===== src/rtl/fb_stream_writer_if.sv =====
`default_nettype none
// ============================================================================
// fb_stream_writer_if : valid/ready RGB888 pixel stream with start-of-frame
// Revision: 1.0
// ============================================================================
interface fb_stream_writer_if;
    logic        s_valid;
    logic        s_ready;
    logic        s_sof;
    logic [23:0] s_data;

    modport master (
        output s_valid,
        output s_sof,
        output s_data,
        input  s_ready
    );

    modport slave (
        input  s_valid,
        input  s_sof,
        input  s_data,
        output s_ready
    );
endinterface
`default_nettype wire


===== src/rtl/fb_stream_writer.sv =====
`default_nettype none
// ============================================================================
// fb_stream_writer : fills R/G/B framebuffer RAMs from a pixel stream, linear
// addressing, resync on mid-frame SOF. Optional macro: FB_DOUBLE_BUF_EN.
// Revision: 1.0
// ============================================================================
module fb_stream_writer #(
    parameter int H_ACTIVE = 640,
    parameter int V_ACTIVE = 480,
    parameter int ADDR_W   = 19
) (
    input  wire logic         clk,
    input  wire logic         rst,
    fb_stream_writer_if.slave s_if,
    output logic              wr_en_o,
`ifdef FB_DOUBLE_BUF_EN
    output logic [ADDR_W:0]   wr_addr_o,
`else
    output logic [ADDR_W-1:0] wr_addr_o,
`endif
    output logic [7:0]        wr_r_o,
    output logic [7:0]        wr_g_o,
    output logic [7:0]        wr_b_o,
    output logic              frame_done_o,
    output logic              sof_err_o,
    output logic              rd_bank_o
);

    localparam int c_X_W = (H_ACTIVE > 1) ? $clog2(H_ACTIVE) : 1;
    localparam int c_Y_W = (V_ACTIVE > 1) ? $clog2(V_ACTIVE) : 1;
    localparam logic [c_X_W-1:0] c_X_LAST = c_X_W'(H_ACTIVE - 1);
    localparam logic [c_Y_W-1:0] c_Y_LAST = c_Y_W'(V_ACTIVE - 1);
    localparam bit c_ONE_PIX = (H_ACTIVE * V_ACTIVE == 1);
    // Position following pixel (0,0); differs only for one-pixel-wide lines.
    localparam logic [c_X_W-1:0] c_X_AFTER0 = (H_ACTIVE > 1) ? c_X_W'(1) : '0;
    localparam logic [c_Y_W-1:0] c_Y_AFTER0 = (H_ACTIVE > 1) ? '0 : c_Y_W'(1);

    typedef enum logic [1:0] {
        ST_IDLE  = 2'd0,
        ST_WRITE = 2'd1,
        ST_DONE  = 2'd2
    } state_t;

    state_t              state_q, state_d;
    logic [c_X_W-1:0]    x_q, x_d;
    logic [c_Y_W-1:0]    y_q, y_d;
    logic [ADDR_W-1:0]   addr_q, addr_d;
    logic                ready_q, ready_d;
    logic                wr_en_q, wr_en_d;
    logic [ADDR_W-1:0]   wa_q, wa_d;
    logic [23:0]         pix_q, pix_d;
    logic                done_q, done_d;
    logic                err_q, err_d;
    logic                w_acc;

    assign w_acc = s_if.s_valid & ready_q;

    always_comb begin
        state_d = state_q;
        x_d     = x_q;
        y_d     = y_q;
        addr_d  = addr_q;
        wr_en_d = 1'b0;
        wa_d    = wa_q;
        pix_d   = pix_q;
        done_d  = 1'b0;
        err_d   = 1'b0;
        case (state_q)
            ST_IDLE: begin
                if (w_acc && s_if.s_sof) begin
                    wr_en_d = 1'b1;
                    wa_d    = '0;
                    pix_d   = s_if.s_data;
                    if (c_ONE_PIX) begin
                        done_d  = 1'b1;
                        state_d = ST_DONE;
                    end else begin
                        x_d     = c_X_AFTER0;
                        y_d     = c_Y_AFTER0;
                        addr_d  = ADDR_W'(1);
                        state_d = ST_WRITE;
                    end
                end
            end
            ST_WRITE: begin
                if (w_acc) begin
                    wr_en_d = 1'b1;
                    pix_d   = s_if.s_data;
                    if (s_if.s_sof && (x_q != '0 || y_q != '0)) begin
                        err_d  = 1'b1;
                        wa_d   = '0;
                        x_d    = c_X_AFTER0;
                        y_d    = c_Y_AFTER0;
                        addr_d = ADDR_W'(1);
                    end else begin
                        wa_d = addr_q;
                        if (x_q == c_X_LAST && y_q == c_Y_LAST) begin
                            done_d  = 1'b1;
                            x_d     = '0;
                            y_d     = '0;
                            addr_d  = '0;
                            state_d = ST_DONE;
                        end else begin
                            addr_d = addr_q + ADDR_W'(1);
                            if (x_q == c_X_LAST) begin
                                x_d = '0;
                                y_d = y_q + c_Y_W'(1);
                            end else begin
                                x_d = x_q + c_X_W'(1);
                            end
                        end
                    end
                end
            end
            ST_DONE: state_d = ST_IDLE;
            default: state_d = ST_IDLE;
        endcase
        // Ready is registered, so it must look ahead at the next state.
        ready_d = (state_d != ST_DONE);
    end

    always_ff @(posedge clk) begin
        if (rst) begin
            state_q <= ST_IDLE;
            x_q     <= '0;
            y_q     <= '0;
            addr_q  <= '0;
            ready_q <= 1'b0;
            wr_en_q <= 1'b0;
            wa_q    <= '0;
            pix_q   <= '0;
            done_q  <= 1'b0;
            err_q   <= 1'b0;
        end else begin
            state_q <= state_d;
            x_q     <= x_d;
            y_q     <= y_d;
            addr_q  <= addr_d;
            ready_q <= ready_d;
            wr_en_q <= wr_en_d;
            wa_q    <= wa_d;
            pix_q   <= pix_d;
            done_q  <= done_d;
            err_q   <= err_d;
        end
    end

`ifdef FB_DOUBLE_BUF_EN
    logic bank_q, bank_d;
    logic wbank_q, wbank_d;

    // Swap only when leaving DONE; aborted frames never reach it.
    always_comb begin
        bank_d  = bank_q ^ (state_q == ST_DONE);
        wbank_d = wr_en_d ? ~bank_q : wbank_q;
    end

    always_ff @(posedge clk) begin
        if (rst) begin
            bank_q  <= 1'b0;
            wbank_q <= 1'b0;
        end else begin
            bank_q  <= bank_d;
            wbank_q <= wbank_d;
        end
    end

    assign wr_addr_o = {wbank_q, wa_q};
    assign rd_bank_o = bank_q;
`else
    assign wr_addr_o = wa_q;
    assign rd_bank_o = 1'b0;
`endif

    assign s_if.s_ready = ready_q;
    assign wr_en_o      = wr_en_q;
    assign wr_r_o       = pix_q[23:16];
    assign wr_g_o       = pix_q[15:8];
    assign wr_b_o       = pix_q[7:0];
    assign frame_done_o = done_q;
    assign sof_err_o    = err_q;

endmodule
`default_nettype wire


===== src/flat_wrapper.sv =====
// flat-port wrapper written by rule: the top's interface ports become plain ports
module fb_stream_writer_flat 
#(
    parameter int H_ACTIVE = 640,
    parameter int V_ACTIVE = 480,
    parameter int ADDR_W   = 19
)
  (clk, rst, wr_en_o, wr_addr_o, wr_r_o, wr_g_o, wr_b_o, frame_done_o, sof_err_o, rd_bank_o, s_if_s_valid, s_if_s_sof, s_if_s_data, s_if_s_ready);
  fb_stream_writer_if s_if_i ();
  input  wire logic clk;
  input  wire logic rst;
  output logic wr_en_o;
  output logic [ADDR_W-1:0] wr_addr_o;
  output logic [7:0] wr_r_o;
  output logic [7:0] wr_g_o;
  output logic [7:0] wr_b_o;
  output logic frame_done_o;
  output logic sof_err_o;
  output logic rd_bank_o;
  input wire logic [$bits(s_if_i.s_valid)-1:0] s_if_s_valid;
  input wire logic [$bits(s_if_i.s_sof)-1:0] s_if_s_sof;
  input wire logic [$bits(s_if_i.s_data)-1:0] s_if_s_data;
  output wire logic [$bits(s_if_i.s_ready)-1:0] s_if_s_ready;
  assign s_if_i.s_valid = s_if_s_valid;
  assign s_if_i.s_sof = s_if_s_sof;
  assign s_if_i.s_data = s_if_s_data;
  assign s_if_s_ready = s_if_i.s_ready;
  fb_stream_writer #(.H_ACTIVE(H_ACTIVE), .V_ACTIVE(V_ACTIVE), .ADDR_W(ADDR_W)) u_core (.clk(clk), .rst(rst), .s_if(s_if_i), .wr_en_o(wr_en_o), .wr_addr_o(wr_addr_o), .wr_r_o(wr_r_o), .wr_g_o(wr_g_o), .wr_b_o(wr_b_o), .frame_done_o(frame_done_o), .sof_err_o(sof_err_o), .rd_bank_o(rd_bank_o));
endmodule

===== config.mk =====
export PLATFORM = asap7
export DESIGN_NAME = fb_stream_writer_flat
export DESIGN_NICKNAME = d
export VERILOG_FILES = /design/src/rtl/fb_stream_writer_if.sv /design/src/rtl/fb_stream_writer.sv /design/src/flat_wrapper.sv
export SDC_FILE = /design/constraint.sdc
export NUM_CORES = 1
export LEC_CHECK = 0
export ABC_CLOCK_PERIOD_IN_PS = 513
export BUFFER_PORTS_ARGS = -buffer_cell BUFx4_ASAP7_75t_R
export CORE_MARGIN = 3
export CORE_UTILIZATION = 51
export CORNER = TC
export CTS_BUF_LIST = BUFx8_ASAP7_75t_R
export DETAILED_ROUTE_END_ITERATION = 16
export GPL_TIMING_DRIVEN = 0
export MAX_ROUTING_LAYER = M5
export PLACE_DENSITY = 0.76
export SLEW_MARGIN = 20
export SYNTH_ARGS = -nofsm -noshare
export SYNTH_HDL_FRONTEND = slang
export SYNTH_SLANG_ARGS = --single-unit

===== constraint.sdc =====
# times in ps, capacitances in fF
create_clock -name clk -period 513 [get_ports clk]
set_input_delay 128.25 -clock clk [delete_from_list [all_inputs] [get_ports clk]]
set_output_delay 128.25 -clock clk [all_outputs]
set_load 0.5 [all_outputs]

# Yosys cells after proc, flatten, opt, wreduce, memory -nomap -nowiden
# Index checks and enable logic that the tools add are counted.
[totals] word_cells=69 regBits=87 in_bits=28 out_inout_bits=48
[op_classes] n_bitwise=3 n_eq_ne=7 n_reduce_logical=12 n_addsub=3 mux=34
[ops] cell="2-to-1 mux 19 bit" count=7
[ops] cell="case mux 19 bit (2 select lines)" count=2
[ops] cell="2-to-1 mux 10 bit" count=5
[ops] cell="2-to-1 mux 24 bit" count=2
[ops] cell="case mux 24 bit (2 select lines)" count=1
[ops] cell="2-to-1 mux 9 bit" count=5
[ops] cell="case mux 10 bit (2 select lines)" count=1
[ops] cell="adder 19 x 1 -> 19 bit (second input constant)" count=1
[ops] cell="case mux 9 bit (2 select lines)" count=1
[ops] cell="adder 10 x 1 -> 10 bit (second input constant)" count=1
[ops] cell="equality test 10 bit (second input constant)" count=1
[ops] cell="nonzero test 10 bit" count=1
[ops] cell="adder 9 x 1 -> 9 bit (second input constant)" count=1
[ops] cell="equality test 9 bit (second input constant)" count=1
[ops] cell="nonzero test 9 bit" count=1
[ops] cell="2-to-1 mux 2 bit" count=4
[ops] cell="2-to-1 mux 1 bit" count=4
[ops] cell="inequality test 2 x 1 -> 1 bit (second input constant)" count=2
[ops] cell="inequality test 4 x 1 -> 1 bit (second input constant)" count=1
[ops] cell="case mux 2 bit (2 select lines)" count=1
[ops] cell="AND reduction 4 bit" count=1
[ops] cell="OR reduction 4 bit" count=1
[ops] cell="logical AND 1 bit" count=3
[ops] cell="AND reduction 3 bit" count=1
[ops] cell="other kinds (9)" count=10

# Longest topological paths before layout
# Gate-level depths: netlist (run 1).
[depth] depth_word=7 ltp_mapped=8 depth_no_buf=6

# Least setup slack after synthesis (run 1)
# Ideal clock, no wire load.
[synth_path] path_type="input port to flip-flop" from="input port s_if_s_sof" to="register u_core.addr_q[17]" arrival_ps=327.9 required_time_ps=496.3 setup_ps=16.7 cell_stages=6 path_buffers=1 path_slack_ps=168.4 path_cell_list="OAI21x1 > BUFx2 > OR3x1 > OR4x1 > XOR2x2 > AND2x2"
[synth_via] elab_chain_cells=4 word_cells_on_any_way=7 cone_classes="eq/ne (1); mux (3); reduce/logical (3)"
[synth_lines] item="start, declared" line_no="flat_wrapper.sv:21" source="input wire logic [$bits(s_if_i.s_sof)-1:0] s_if_s_sof;"
[synth_lines] item="logical AND 1 bit" line_no="fb_stream_writer.sv:89" source="if (s_if.s_sof && (x_q != '0 || y_q != '0)) begin"
[synth_lines] item="2-to-1 mux 19 bit" line_no="fb_stream_writer.sv:89"
[synth_lines] item="2-to-1 mux 19 bit" line_no="fb_stream_writer.sv:86" source="if (w_acc) begin"
[synth_lines] item="case mux 19 bit (2 select lines)" line_no="fb_stream_writer.sv:68" source="case (state_q)"
[synth_lines] item="end signal, assigned" line_no="fb_stream_writer.sv:138" source="addr_q <= addr_d;"
[synth_lines] item="end, declared" line_no="fb_stream_writer.sv:47" source="logic [ADDR_W-1:0] addr_q, addr_d;"
# Several ways; a longest one is shown, not always the timed one. The select of a mux whose other input is x is not followed.
# A chain may end at the register's enable or synchronous reset.

# Worst setup path after layout (run 1)
# Same ends and word-level chain as after synthesis.

==> results of run 1 <==
stage by stage:
stage          cells  worst slack, ps  hold WS, ps  util, %
2_1_floorplan    415            168.4        62.76        -
3_3_place_gp     562            124.0        66.37    62.71
3_5_place_dp     562            122.6        66.42    62.71
4_1_cts          575            181.5        66.71    64.67
5_1_grt          575            176.4        69.25    64.67
6_report         575            179.4        66.62    64.67
placed cells by master (no fill, tap or decap), types with 3 or more instances in the layout:
cell,instances
BUFx2,20
AOI211x1,3
DFFHQNx1,87
BUFx8,11
NAND2x1,13
OR4x1,12
INVx1,60
OR5x1,7
OR3x1,39
OAI21x1,14
AOI21x1,4
AND3x1,24
AND2x2,28
BUFx6f,3
AO21x1,6
OAI22x1,17
NOR2x1,8
XOR2x2,6
BUFx4,73
XNOR2x2,4
OA211x2,30
AND4x1,5
OR2x2,11
final timing paths:
kind	startpoint	to	slack, ps	cells past startpoint
hold / removal	u_core.wr_addr_o[3]	u_core.wr_addr_o[3]	67	2
setup / recovery	s_if_s_sof	u_core.addr_q[17]	179	7
setup reg to reg	u_core.x_q[2]	u_core.addr_q[12]	186	7
hold reg to reg	u_core.wr_addr_o[3]	u_core.wr_addr_o[3]	67	2
state kept, by name, summed over array words and instances (netlist names):
signal	flops
u_core.addr_q	19
u_core.frame_done_o	1
u_core.pix_q	24
u_core.s_if.s_ready	1
u_core.sof_err_o	1
u_core.state_q	2
u_core.wr_addr_o	19
u_core.wr_en_o	1
u_core.x_q	10
u_core.y_q	9
worst reg2reg max path, stage by stage (launching register included):
cell,delay (ps)
DFFHQNx1,71
OR4x1,47
OR5x1,65
OR3x1,44
AO21x1,27
AND2x4,23
BUFx6f,22
AND2x2,24
cells by family (layout without fill, tap and decap cells):
family,Yosys count,in the layout
AND/OR/NAND/NOR,153,153
flip-flops,87,87
other,1,1
XOR/XNOR,10,10
AO/OA/AOI/OAI,79,79
buffers and inverters,85,171
where the power goes:
part / internal [mW] / leakage (nW) / total, mW / switching, mW
clock: 0.0738 / 2.73 / 0.139 / 0.0647
combinational: 0.0210 / 45.0 / 0.0404 / 0.0194
sequential: 0.207 / 19.2 / 0.208 / 0.00154
synth_stat cells:
| master | n | area [um^2] |
|---|---|---|
| DFFHQNx1 | 87 | 25.37 |
| INVx1 | 59 | 2.581 |
| OR3x1 | 39 | 3.412 |
| OA211x2 | 30 | 3.499 |
| AND2x2 | 28 | 2.449 |
| AND3x1 | 24 | 2.100 |
| BUFx2 | 20 | 1.458 |
| OAI22x1 | 17 | 2.479 |
| OAI21x1 | 14 | 1.633 |
| NAND2x1 | 13 | 1.137 |
| OR4x1 | 12 | 1.225 |
| OR2x2 | 11 | 0.9623 |
| NOR2x1 | 8 | 0.6998 |
| OR5x1 | 7 | 0.8165 |
| AO21x1 | 6 | 0.5249 |
| XOR2x2 | 6 | 0.9623 |
| AND4x1 | 5 | 0.5103 |
| AOI21x1 | 4 | 0.4666 |
| XNOR2x2 | 4 | 0.6415 |
| AOI211x1 | 3 | 0.5249 |
| BUFx6f | 3 | 0.4374 |
| AND5x1 | 2 | 0.2333 |
| BUFx3 | 2 | 0.1750 |
| OA22x2 | 2 | 0.2916 |
| AND2x4 | 1 | 0.1458 |
| AO21x2 | 1 | 0.1021 |
| AO32x1 | 1 | 0.1166 |
| BUFx4f | 1 | 0.1166 |
| NAND3x1 | 1 | 0.1604 |
| NOR2x2 | 1 | 0.1458 |
| NOR3x1 | 1 | 0.1604 |
| OA21x2 | 1 | 0.1021 |
| TIELOx1 | 1 | 0.04374 |
area by class of cell:
cell class | instances | area, um^2 | area share, %
Timing Repair Buffer | 73 | 7.450 | 11.07
Sequential cell | 87 | 25.37 | 37.68
Multi-Input combinational cell | 242 | 25.50 | 37.87
Buffer | 26 | 2.187 | 3.248
Clock buffer | 11 | 1.925 | 2.858
Inverter | 59 | 2.581 | 3.833
Tie cell | 1 | 0.04374 | 0.06496
Clock inverter | 2 | 0.1166 | 0.1732
Tap cell | 74 | 2.158 | 3.205
layer usage:
| layer | wire, um | share of wire (%) | up-vias |
|---|---|---|---|
| M6 | 0 | 0 | 0 |
| M4 | 128 | 11 | 38 |
| M2 | 537 | 44 | 2100 |
| M7 | 0 | 0 | - |
| M3 | 504 | 41 | 200 |
| M5 | 48 | 3.9 | 0 |
| M1 | - | - | 1585 |
==> metrics.yaml, run 1 <==
slowest_delay_ps: 56
overflow: 0
cp-start-kind: "input pin"
synth_comb_area_leader: "simple AND/OR/NAND/NOR gates"
port_buffers: 73
num_rows: 37
cts_tree: "done"
holdCritPathClass: "flip-flop to flip-flop"
hpwlAfterDp_um: 944.8
hold_viol: 0
p_total_mw: 0.3871
die_area_um2: 270.5
synth_fp_nets: 443
ys_ff_latch: 87
place_area_um2: 65.29
routedWlPerCell_um: 2.120
peakVddDrop_uv: 2459
postSynthCellCount: 415
synth_xor_area_share_pct: 2.880
die_w_um: 16.45
crit_path_max_fanout: 10
area_growth_pct: 20.92
grt_pass1_vias: 3549
synth_area_um2: 55.68
clock_latency_ps: 53
worst_pin_slew_ps: 64.13
num_io_pins: 76
cap_violations: 0
nFillCells: 561
synth-adder-area-share_pct: 0
grtUsagem2_pct: 13.17
ant_nets: 0
drv_slew: 0
period_share_pct: 65.02
cts-root-buf: "BUFx8"
crit_chain: "BUFx4 -> OAI21x1 -> BUFx2 -> OR3x1 -> OR4x1 -> XOR2x2 -> AND2x2"
cp_top_family: "simple AND/OR/NAND/NOR gates"
drt-initial-drc-count: 102
drive_above_1_share_pct: 39.12
gp_congestion: 0.5885
m4_usage_pct: 1.868
use_m3_pct: 9.152
cp.required_ps: 554
synth_compound_gate_area_share_pct: 17.49
grt_pass1_wl_um: 1862
coreArea_um2: 104.1
powerDensity_nw_per_um2: 5750
n_antenna_cell: 0
stdcell_area_um2: 67.33
die_h_um: 16.45
finalClockSkew_ps: 3.093
start_util_pct: 53.48
dr_total_vias: 3923
p_leak_nw: 66.93
criticalPathCategory: "input pin to flip-flop"
avgSynthCellArea_um2: 0.1342
cts_hold_buf: 0
grtUsageTotal_pct: 6.966
clock-sinks: 87
maxSlewHeadroom_pct: 79.96
path_clk_slew_ps: 17
synthSimpleGateAreaFrac_pct: 25.43
ys_warn_count: 1
max_freq_mhz: 2998
top_usage_layer: "M2"
setup_tns_ps: 0
ctsResizeCount: 0
crit_slowest_cell: "OR4x1"
end_kind: "flip-flop"
grt_max_degree: 13
path_buf_inv: 2
ys_seq_area_share_pct: 45.56
status: "finished, final reports clean"
first_pass_iters: 4
post-route-drc-count: 0
rsz0062_at_grt: "no"
ys_types: 33
post-cts-setup-buffer-count: 0
fin_nets: 527
viasPerCell: 6.823
arrival_ps: 374
drt_wl_total_um: 1219
clock_path_buffers: 2
htree_levels: 3
fin_crit_ps: 333.6
cts_made_buffers: 9
finalSetupViolations: 0
(Power assumes the default switching activity.)
==> run 2, diff against run 1 <==
--- a/config.mk
+++ b/config.mk
@@ -5,7 +5,7 @@
 export SDC_FILE = /design/constraint.sdc
 export NUM_CORES = 1
 export LEC_CHECK = 0
-export ABC_CLOCK_PERIOD_IN_PS = 513
+export ABC_CLOCK_PERIOD_IN_PS = 320
 export BUFFER_PORTS_ARGS = -buffer_cell BUFx4_ASAP7_75t_R
 export CORE_MARGIN = 3
 export CORE_UTILIZATION = 51
==> constraint.sdc (replaced) <==
# times in ps, capacitances in fF
create_clock -name clk -period 320 [get_ports clk]
set_input_delay 80 -clock clk [delete_from_list [all_inputs] [get_ports clk]]
set_output_delay 80 -clock clk [all_outputs]
set_load 0.5 [all_outputs]
==> run 2 against run 1 <==
Net effect:
- clock-buffer cell count is the same
- worst setup slack lost 180 ps
- hold slack got worse by 12 ps
- largest power group unchanged
- critical path type is now flip-flop to flip-flop
- register-to-register slack worse by 190 ps
==> metrics.yaml, run 2 (synthesis gave the netlist of run 1 again) <==
coreArea_um2: 104.1  # unchanged
clock_latency_ps: 54  # about the same
dr_total_vias: 4008  # +2.2%
cp.required_ps: 368  # -185 ps
hold_viol: 0  # unchanged
num_rows: 37  # unchanged
drive_above_1_share_pct: 40.51  # +1.4 points
end_kind: "flip-flop"
cts_made_buffers: 9  # unchanged
gp_congestion: 0.5885  # unchanged
max_freq_mhz: 3126
finalClockSkew_ps: 3.378  # +0.2852 ps
clock-sinks: 87  # unchanged
n_antenna_cell: 0  # unchanged
overflow: 0  # unchanged
utilization_pct: 65.16  # +0.49 points
crit_path_max_fanout: 6  # -4
die_w_um: 16.45  # unchanged
min_from: "rst"
grt_pass1_wl_um: 1865  # +0.16%
cts_hold_buf: 0  # unchanged
rr_startpoint: "u_core.x_q[0]"
dp.cells: 562  # unchanged
holdCritPathClass: "input pin to flip-flop"
worst_pin_slew_ps: 60.30  # -3.836 ps
path_clk_slew_ps: 17  # about the same
drt-initial-drc-count: 112  # +9.8%
cts-root-buf: "BUFx8"
ff2ff_path_depth: 7  # unchanged
criticalPathCategory: "flip-flop to flip-flop"
largest_reg_flops: 24  # unchanged
regMostFlops: "u_core.pix_q"
fin_cells: 580  # +0.87%
powerDensity_nw_per_um2: 9165  # +59%
clock_path_buffers: 2  # unchanged
hpwlAfterDp_um: 944.8  # unchanged
fin_nets: 532  # +0.95%
post-route-drc-count: 0  # unchanged
cts_tree: "done"
arrival_ps: 368  # -6 ps
layout_commonest_cell: "DFFHQNx1"
die_h_um: 16.45  # unchanged
final_cell_mix: "87 x DFFHQNx1, 73 x BUFx4, 59 x INVx1"
min_to: "u_core.s_if.s_ready"
grt_max_degree: 13  # unchanged
routedWlPerCell_um: 2.116  # -0.21%
port_buffers: 73  # unchanged
rrSetupSlack_ps: 0.06  # -186 ps
drv_slew: 0  # unchanged
cap_violations: 0  # unchanged
ant_nets: 0  # unchanged
viasPerCell: 6.910  # +1.3%
die_area_um2: 270.5  # unchanged
drt_wl_total_um: 1227  # +0.66%
first_pass_iters: 4  # unchanged
finalSetupViolations: 0  # unchanged
peakVddDrop_uv: 3946  # +60%
start_util_pct: 53.48  # unchanged
status: "finished, final reports clean"
num_io_pins: 76  # unchanged
fin_crit_ps: 319.9
period_share_pct: 99.98
rsz0062_at_grt: "yes"
p_leak_nw: 68.19  # +1.9%
min_path_cells: 2  # unchanged
grtUsageTotal_pct: 6.976  # +0.0099 points
cp-start-kind: "flip-flop"
htree_levels: 3  # unchanged
maxSlewHeadroom_pct: 81.16  # +1.2 points
area_growth_pct: 21.84
reg2reg_to: "u_core.state_q[0]"
grt_pass1_vias: 3548  # -0.028%
p_total_mw: 0.6218  # +61%
==> run 2: changes by cell type in the layout (fill, tap and decap cells not counted) <==
| cell | previous run | this run |
|---|---|---|
| AO21x1 | 6 | 5 |
| AO21x2 | 1 | 2 |
| BUFx2 | 20 | 19 |
| BUFx3 | 2 | 8 |
| INVx1 | 60 | 59 |
| INVx2 | 0 | 1 |
| OR3x1 | 39 | 38 |
| OR3x2 | 0 | 1 |
| OR4x1 | 12 | 11 |
| OR4x2 | 0 | 1 |
==> run 2: what timing repair did <==
action | 4_1_cts | 5_1_grt
pin swaps | 1 | 5
endpoints found under the setup margin | 9 | 33
resized for setup | 2 | 3
setup buffers | 1 | 4
==> run 2: final cells by class <==
type / instances / area (um^2)
Timing Repair Buffer: 78 / 7.888
Clock buffer: 11 / 1.925
Multi-Input combinational cell: 242 / 25.54
Buffer: 26 / 2.202
Clock inverter: 2 / 0.1166
Sequential cell: 87 / 25.37
Fill cell: 550 / 36.28
Tap cell: 74 / 2.158
Inverter: 59 / 2.595
Tie cell: 1 / 0.04374
==> run 2: worst max-delay path by stage <==
stage	from	endpoint
final	u_core.x_q[0]	u_core.state_q[0]
after global routing	u_core.x_q[0]	u_core.state_q[0]
after CTS	u_core.x_q[0]	u_core.addr_q[12]
after detailed placement	s_if_s_sof	u_core.addr_q[17]
after global placement	s_if_s_sof	u_core.addr_q[17]
after floorplan	u_core.addr_q[0]	u_core.addr_q[15]
==> run 2: where the power goes <==
| part | total (mW) | internal [mW] | switching (mW) | leakage [nW] |
|---|---|---|---|---|
| clock | 0.223 | 0.118 | 0.105 | 2.73 |
| combinational | 0.0653 | 0.0340 | 0.0313 | 46.3 |
| sequential | 0.334 | 0.331 | 0.00248 | 19.2 |
| total | 0.622 | 0.483 | 0.138 | 68.2 |
==> run 2: per-stage QoR <==
step,TNS (ps),area [um^2],setup WS (ps),hold slack (ps)
6_report,0,67.84,0.06431,54.27
5_1_grt,-2.942,67.84,-2.942,54.02
4_1_cts,0,67.45,0.6231,52.54
3_5_place_dp,-107.1,65.29,-22.16,66.42
3_3_place_gp,-75.88,65.29,-20.75,66.37
2_1_floorplan,0,55.68,18.99,62.76
==> run 2: layer usage <==
layer / up-vias / global-route usage, % / wire length, um
M7: - / - / 0
M6: 0 / - / 0
M5: 0 / 2.060 / 48
M4: 38 / 1.868 / 132
M3: 229 / 9.163 / 511
M2: 2146 / 13.19 / 534
M1: 1595 / - / -
==> run 2: worst max-delay path: stages (launching register included) <==
cell	delay, ps
DFFHQNx1	71
OR4x1	45
OR5x1	60
BUFx3	27
OR3x1	30
AOI211x1	33
NOR2x1	17
OA211x2	32
==> run 3, diff against run 2 <==
--- a/config.mk
+++ b/config.mk
@@ -8,13 +8,13 @@
 export ABC_CLOCK_PERIOD_IN_PS = 320
 export BUFFER_PORTS_ARGS = -buffer_cell BUFx4_ASAP7_75t_R
 export CORE_MARGIN = 3
-export CORE_UTILIZATION = 51
+export CORE_UTILIZATION = 55
 export CORNER = TC
 export CTS_BUF_LIST = BUFx8_ASAP7_75t_R
 export DETAILED_ROUTE_END_ITERATION = 16
 export GPL_TIMING_DRIVEN = 0
 export MAX_ROUTING_LAYER = M5
-export PLACE_DENSITY = 0.76
+export PLACE_DENSITY = 0.81
 export SLEW_MARGIN = 20
 export SYNTH_ARGS = -nofsm -noshare
 export SYNTH_HDL_FRONTEND = slang
==> run 3 against run 2 <==
Net effect:
- hold slack improved by 0.22 ps
- clock power increased by 5%
- routed wire length down 1.1%
- critical path depth down 1
- sequential power is essentially flat
- clock-buffer cell count unchanged
- global-route usage grew 0.22 points
- final area rose by 0.45%
- core utilization increased by 5.0 points
- largest cell class unchanged
==> metrics.yaml, run 3 (synthesis gave the netlist of run 1 again) <==
port_buffers: 73  # unchanged
die_area_um2: 258.0  # -4.7%
clock_path_buffers: 2  # unchanged
drv_slew: 0  # unchanged
cts-root-buf: "BUFx8"
htree_levels: 3  # unchanged
p_leak_nw: 68.19  # about the same
fin_crit_ps: 314.7  # -5.216 ps
num_rows: 36  # -2.7%
powerDensity_nw_per_um2: 9305  # +1.5%
p_total_mw: 0.6341  # +2.0%
die_w_um: 16.06  # -2.4%
grt_pass1_vias: 3528  # -0.56%
final_cell_mix: "87 x DFFHQNx1, 73 x BUFx4, 58 x INVx1"
finalSetupViolations: 0  # unchanged
post-route-drc-count: 0  # unchanged
coreArea_um2: 97.10  # -6.7%
period_share_pct: 98.35  # -1.6 points
first_pass_iters: 4  # unchanged
hold_viol: 0  # unchanged
criticalPathCategory: "flip-flop to flip-flop"
worst_pin_slew_ps: 61.00  # +0.7081 ps
holdCritPathClass: "input pin to flip-flop"
end_kind: "flip-flop"
routedWlPerCell_um: 2.093  # -1.1%
regMostFlops: "u_core.pix_q"
peakVddDrop_uv: 3374  # -14%
rrSetupSlack_ps: 5  # +5 ps
cts_tree: "done"
arrival_ps: 357  # -11 ps
grtUsageTotal_pct: 7.201  # +0.22 points
crit_path_max_fanout: 6  # unchanged
num_io_pins: 76  # unchanged
area_growth_pct: 22.39
path_clk_slew_ps: 17  # about the same
clock_latency_ps: 54  # about the same
drt-initial-drc-count: 110  # -1.8%
drive_above_1_share_pct: 40.94  # +0.43 points
clock-sinks: 87  # unchanged
cts_made_buffers: 9  # unchanged
finalClockSkew_ps: 2.955  # -0.4228 ps
hpwlAfterDp_um: 926.4  # -1.9%
status: "finished, final reports clean"
ant_nets: 0  # unchanged
start_util_pct: 57.34  # +3.9 points
place_area_um2: 65.23  # about the same
max_freq_mhz: 3177  # +1.7%
fin_nets: 531  # -0.19%
grt_pass1_wl_um: 1876  # +0.59%
stdcell_area_um2: 68.15  # +0.45%
cap_violations: 0  # unchanged
rsz0062_at_grt: "no"
overflow: 0  # unchanged
n_antenna_cell: 0  # unchanged
viasPerCell: 6.900  # -0.15%
grt_max_degree: 15  # +2
largest_reg_flops: 24  # unchanged
die_h_um: 16.06  # -2.4%
fin_hold_ws_ps: 54.49  # +0.2205 ps
drt_wl_total_um: 1214  # -1.1%
gp_congestion: 0.5900  # +0.25%
dr_total_vias: 4002  # -0.15%
cp.required_ps: 362  # -6 ps
cp-start-kind: "flip-flop"
layout_commonest_cell: "DFFHQNx1"
cts_hold_buf: 0  # unchanged
maxSlewHeadroom_pct: 80.94  # -0.22 points
run 3: cell types whose count changed in the layout (fill, tap and decap cells not counted), sizes merged:
cell,delta
CKINVDC,+1
INV,+2
BUF,-1
run 3: what timing repair did:
action | in CTS | in global routing
gates resized for setup | 0 | 5
setup buffers | 2 | 2
pin swaps | 0 | 1
endpoints found under the setup margin | 7 | 32
run 3: critical path, cell delays in order, from the launching register on:
cell,delay (ps)
DFFHQNx1,48
BUFx2,32
OR5x1,46
OR4x2,58
OR5x1,61
XOR2x2,39
AND2x2,19
run 3: layout make-up:
class / count / area, um^2
tie cells: 1 / 0.04374
plain buffers: 26 / 2.202
clock buffers: 11 / 1.925
well taps: 72 / 2.100
clock inverters: 5 / 0.5686
repair buffers: 77 / 7.800
fillers: 526 / 28.96
inverters: 59 / 2.595
flip-flops and latches: 87 / 25.37
multi-input cells: 242 / 25.54
run 3: worst paths after layout:
check / from / end / depth (start not counted)
setup reg to reg: u_core.addr_q[0] / u_core.addr_q[15] / 6
setup / recovery: u_core.addr_q[0] / u_core.addr_q[15] / 6
hold / removal: rst / u_core.addr_q[0] / 2
hold reg to reg: u_core.wr_addr_o[9] / u_core.wr_addr_o[9] / 2
run 3: routing by layer:
metal	vias up	global-route usage (%)	share of wire (%)	routed length (um)
M1	1596	-	-	-
M2	2151	13.92	46	554
M3	219	9.291	41	502
M4	36	2.047	9.9	120
M5	0	1.866	3.0	37
M6	0	-	0	0
M7	-	-	0	0
run 3: power breakdown:
part           switching [mW]  internal (mW)  total (mW)
Combinational          0.0313         0.0343      0.0656
Sequential            0.00240          0.331       0.333
Clock                   0.113          0.122       0.235
run 3: through the flow:
step	worst slack [ps]	setup TNS (ps)	cells	util (%)
floorplan	18.99	0	415	-
global placement	-18.29	-53.59	560	67.18
detailed placement	-19.60	-91.41	560	67.18
CTS	1.531	0	578	69.92
global route	0.4408	0	580	70.18
finish	5.280	0	580	70.18
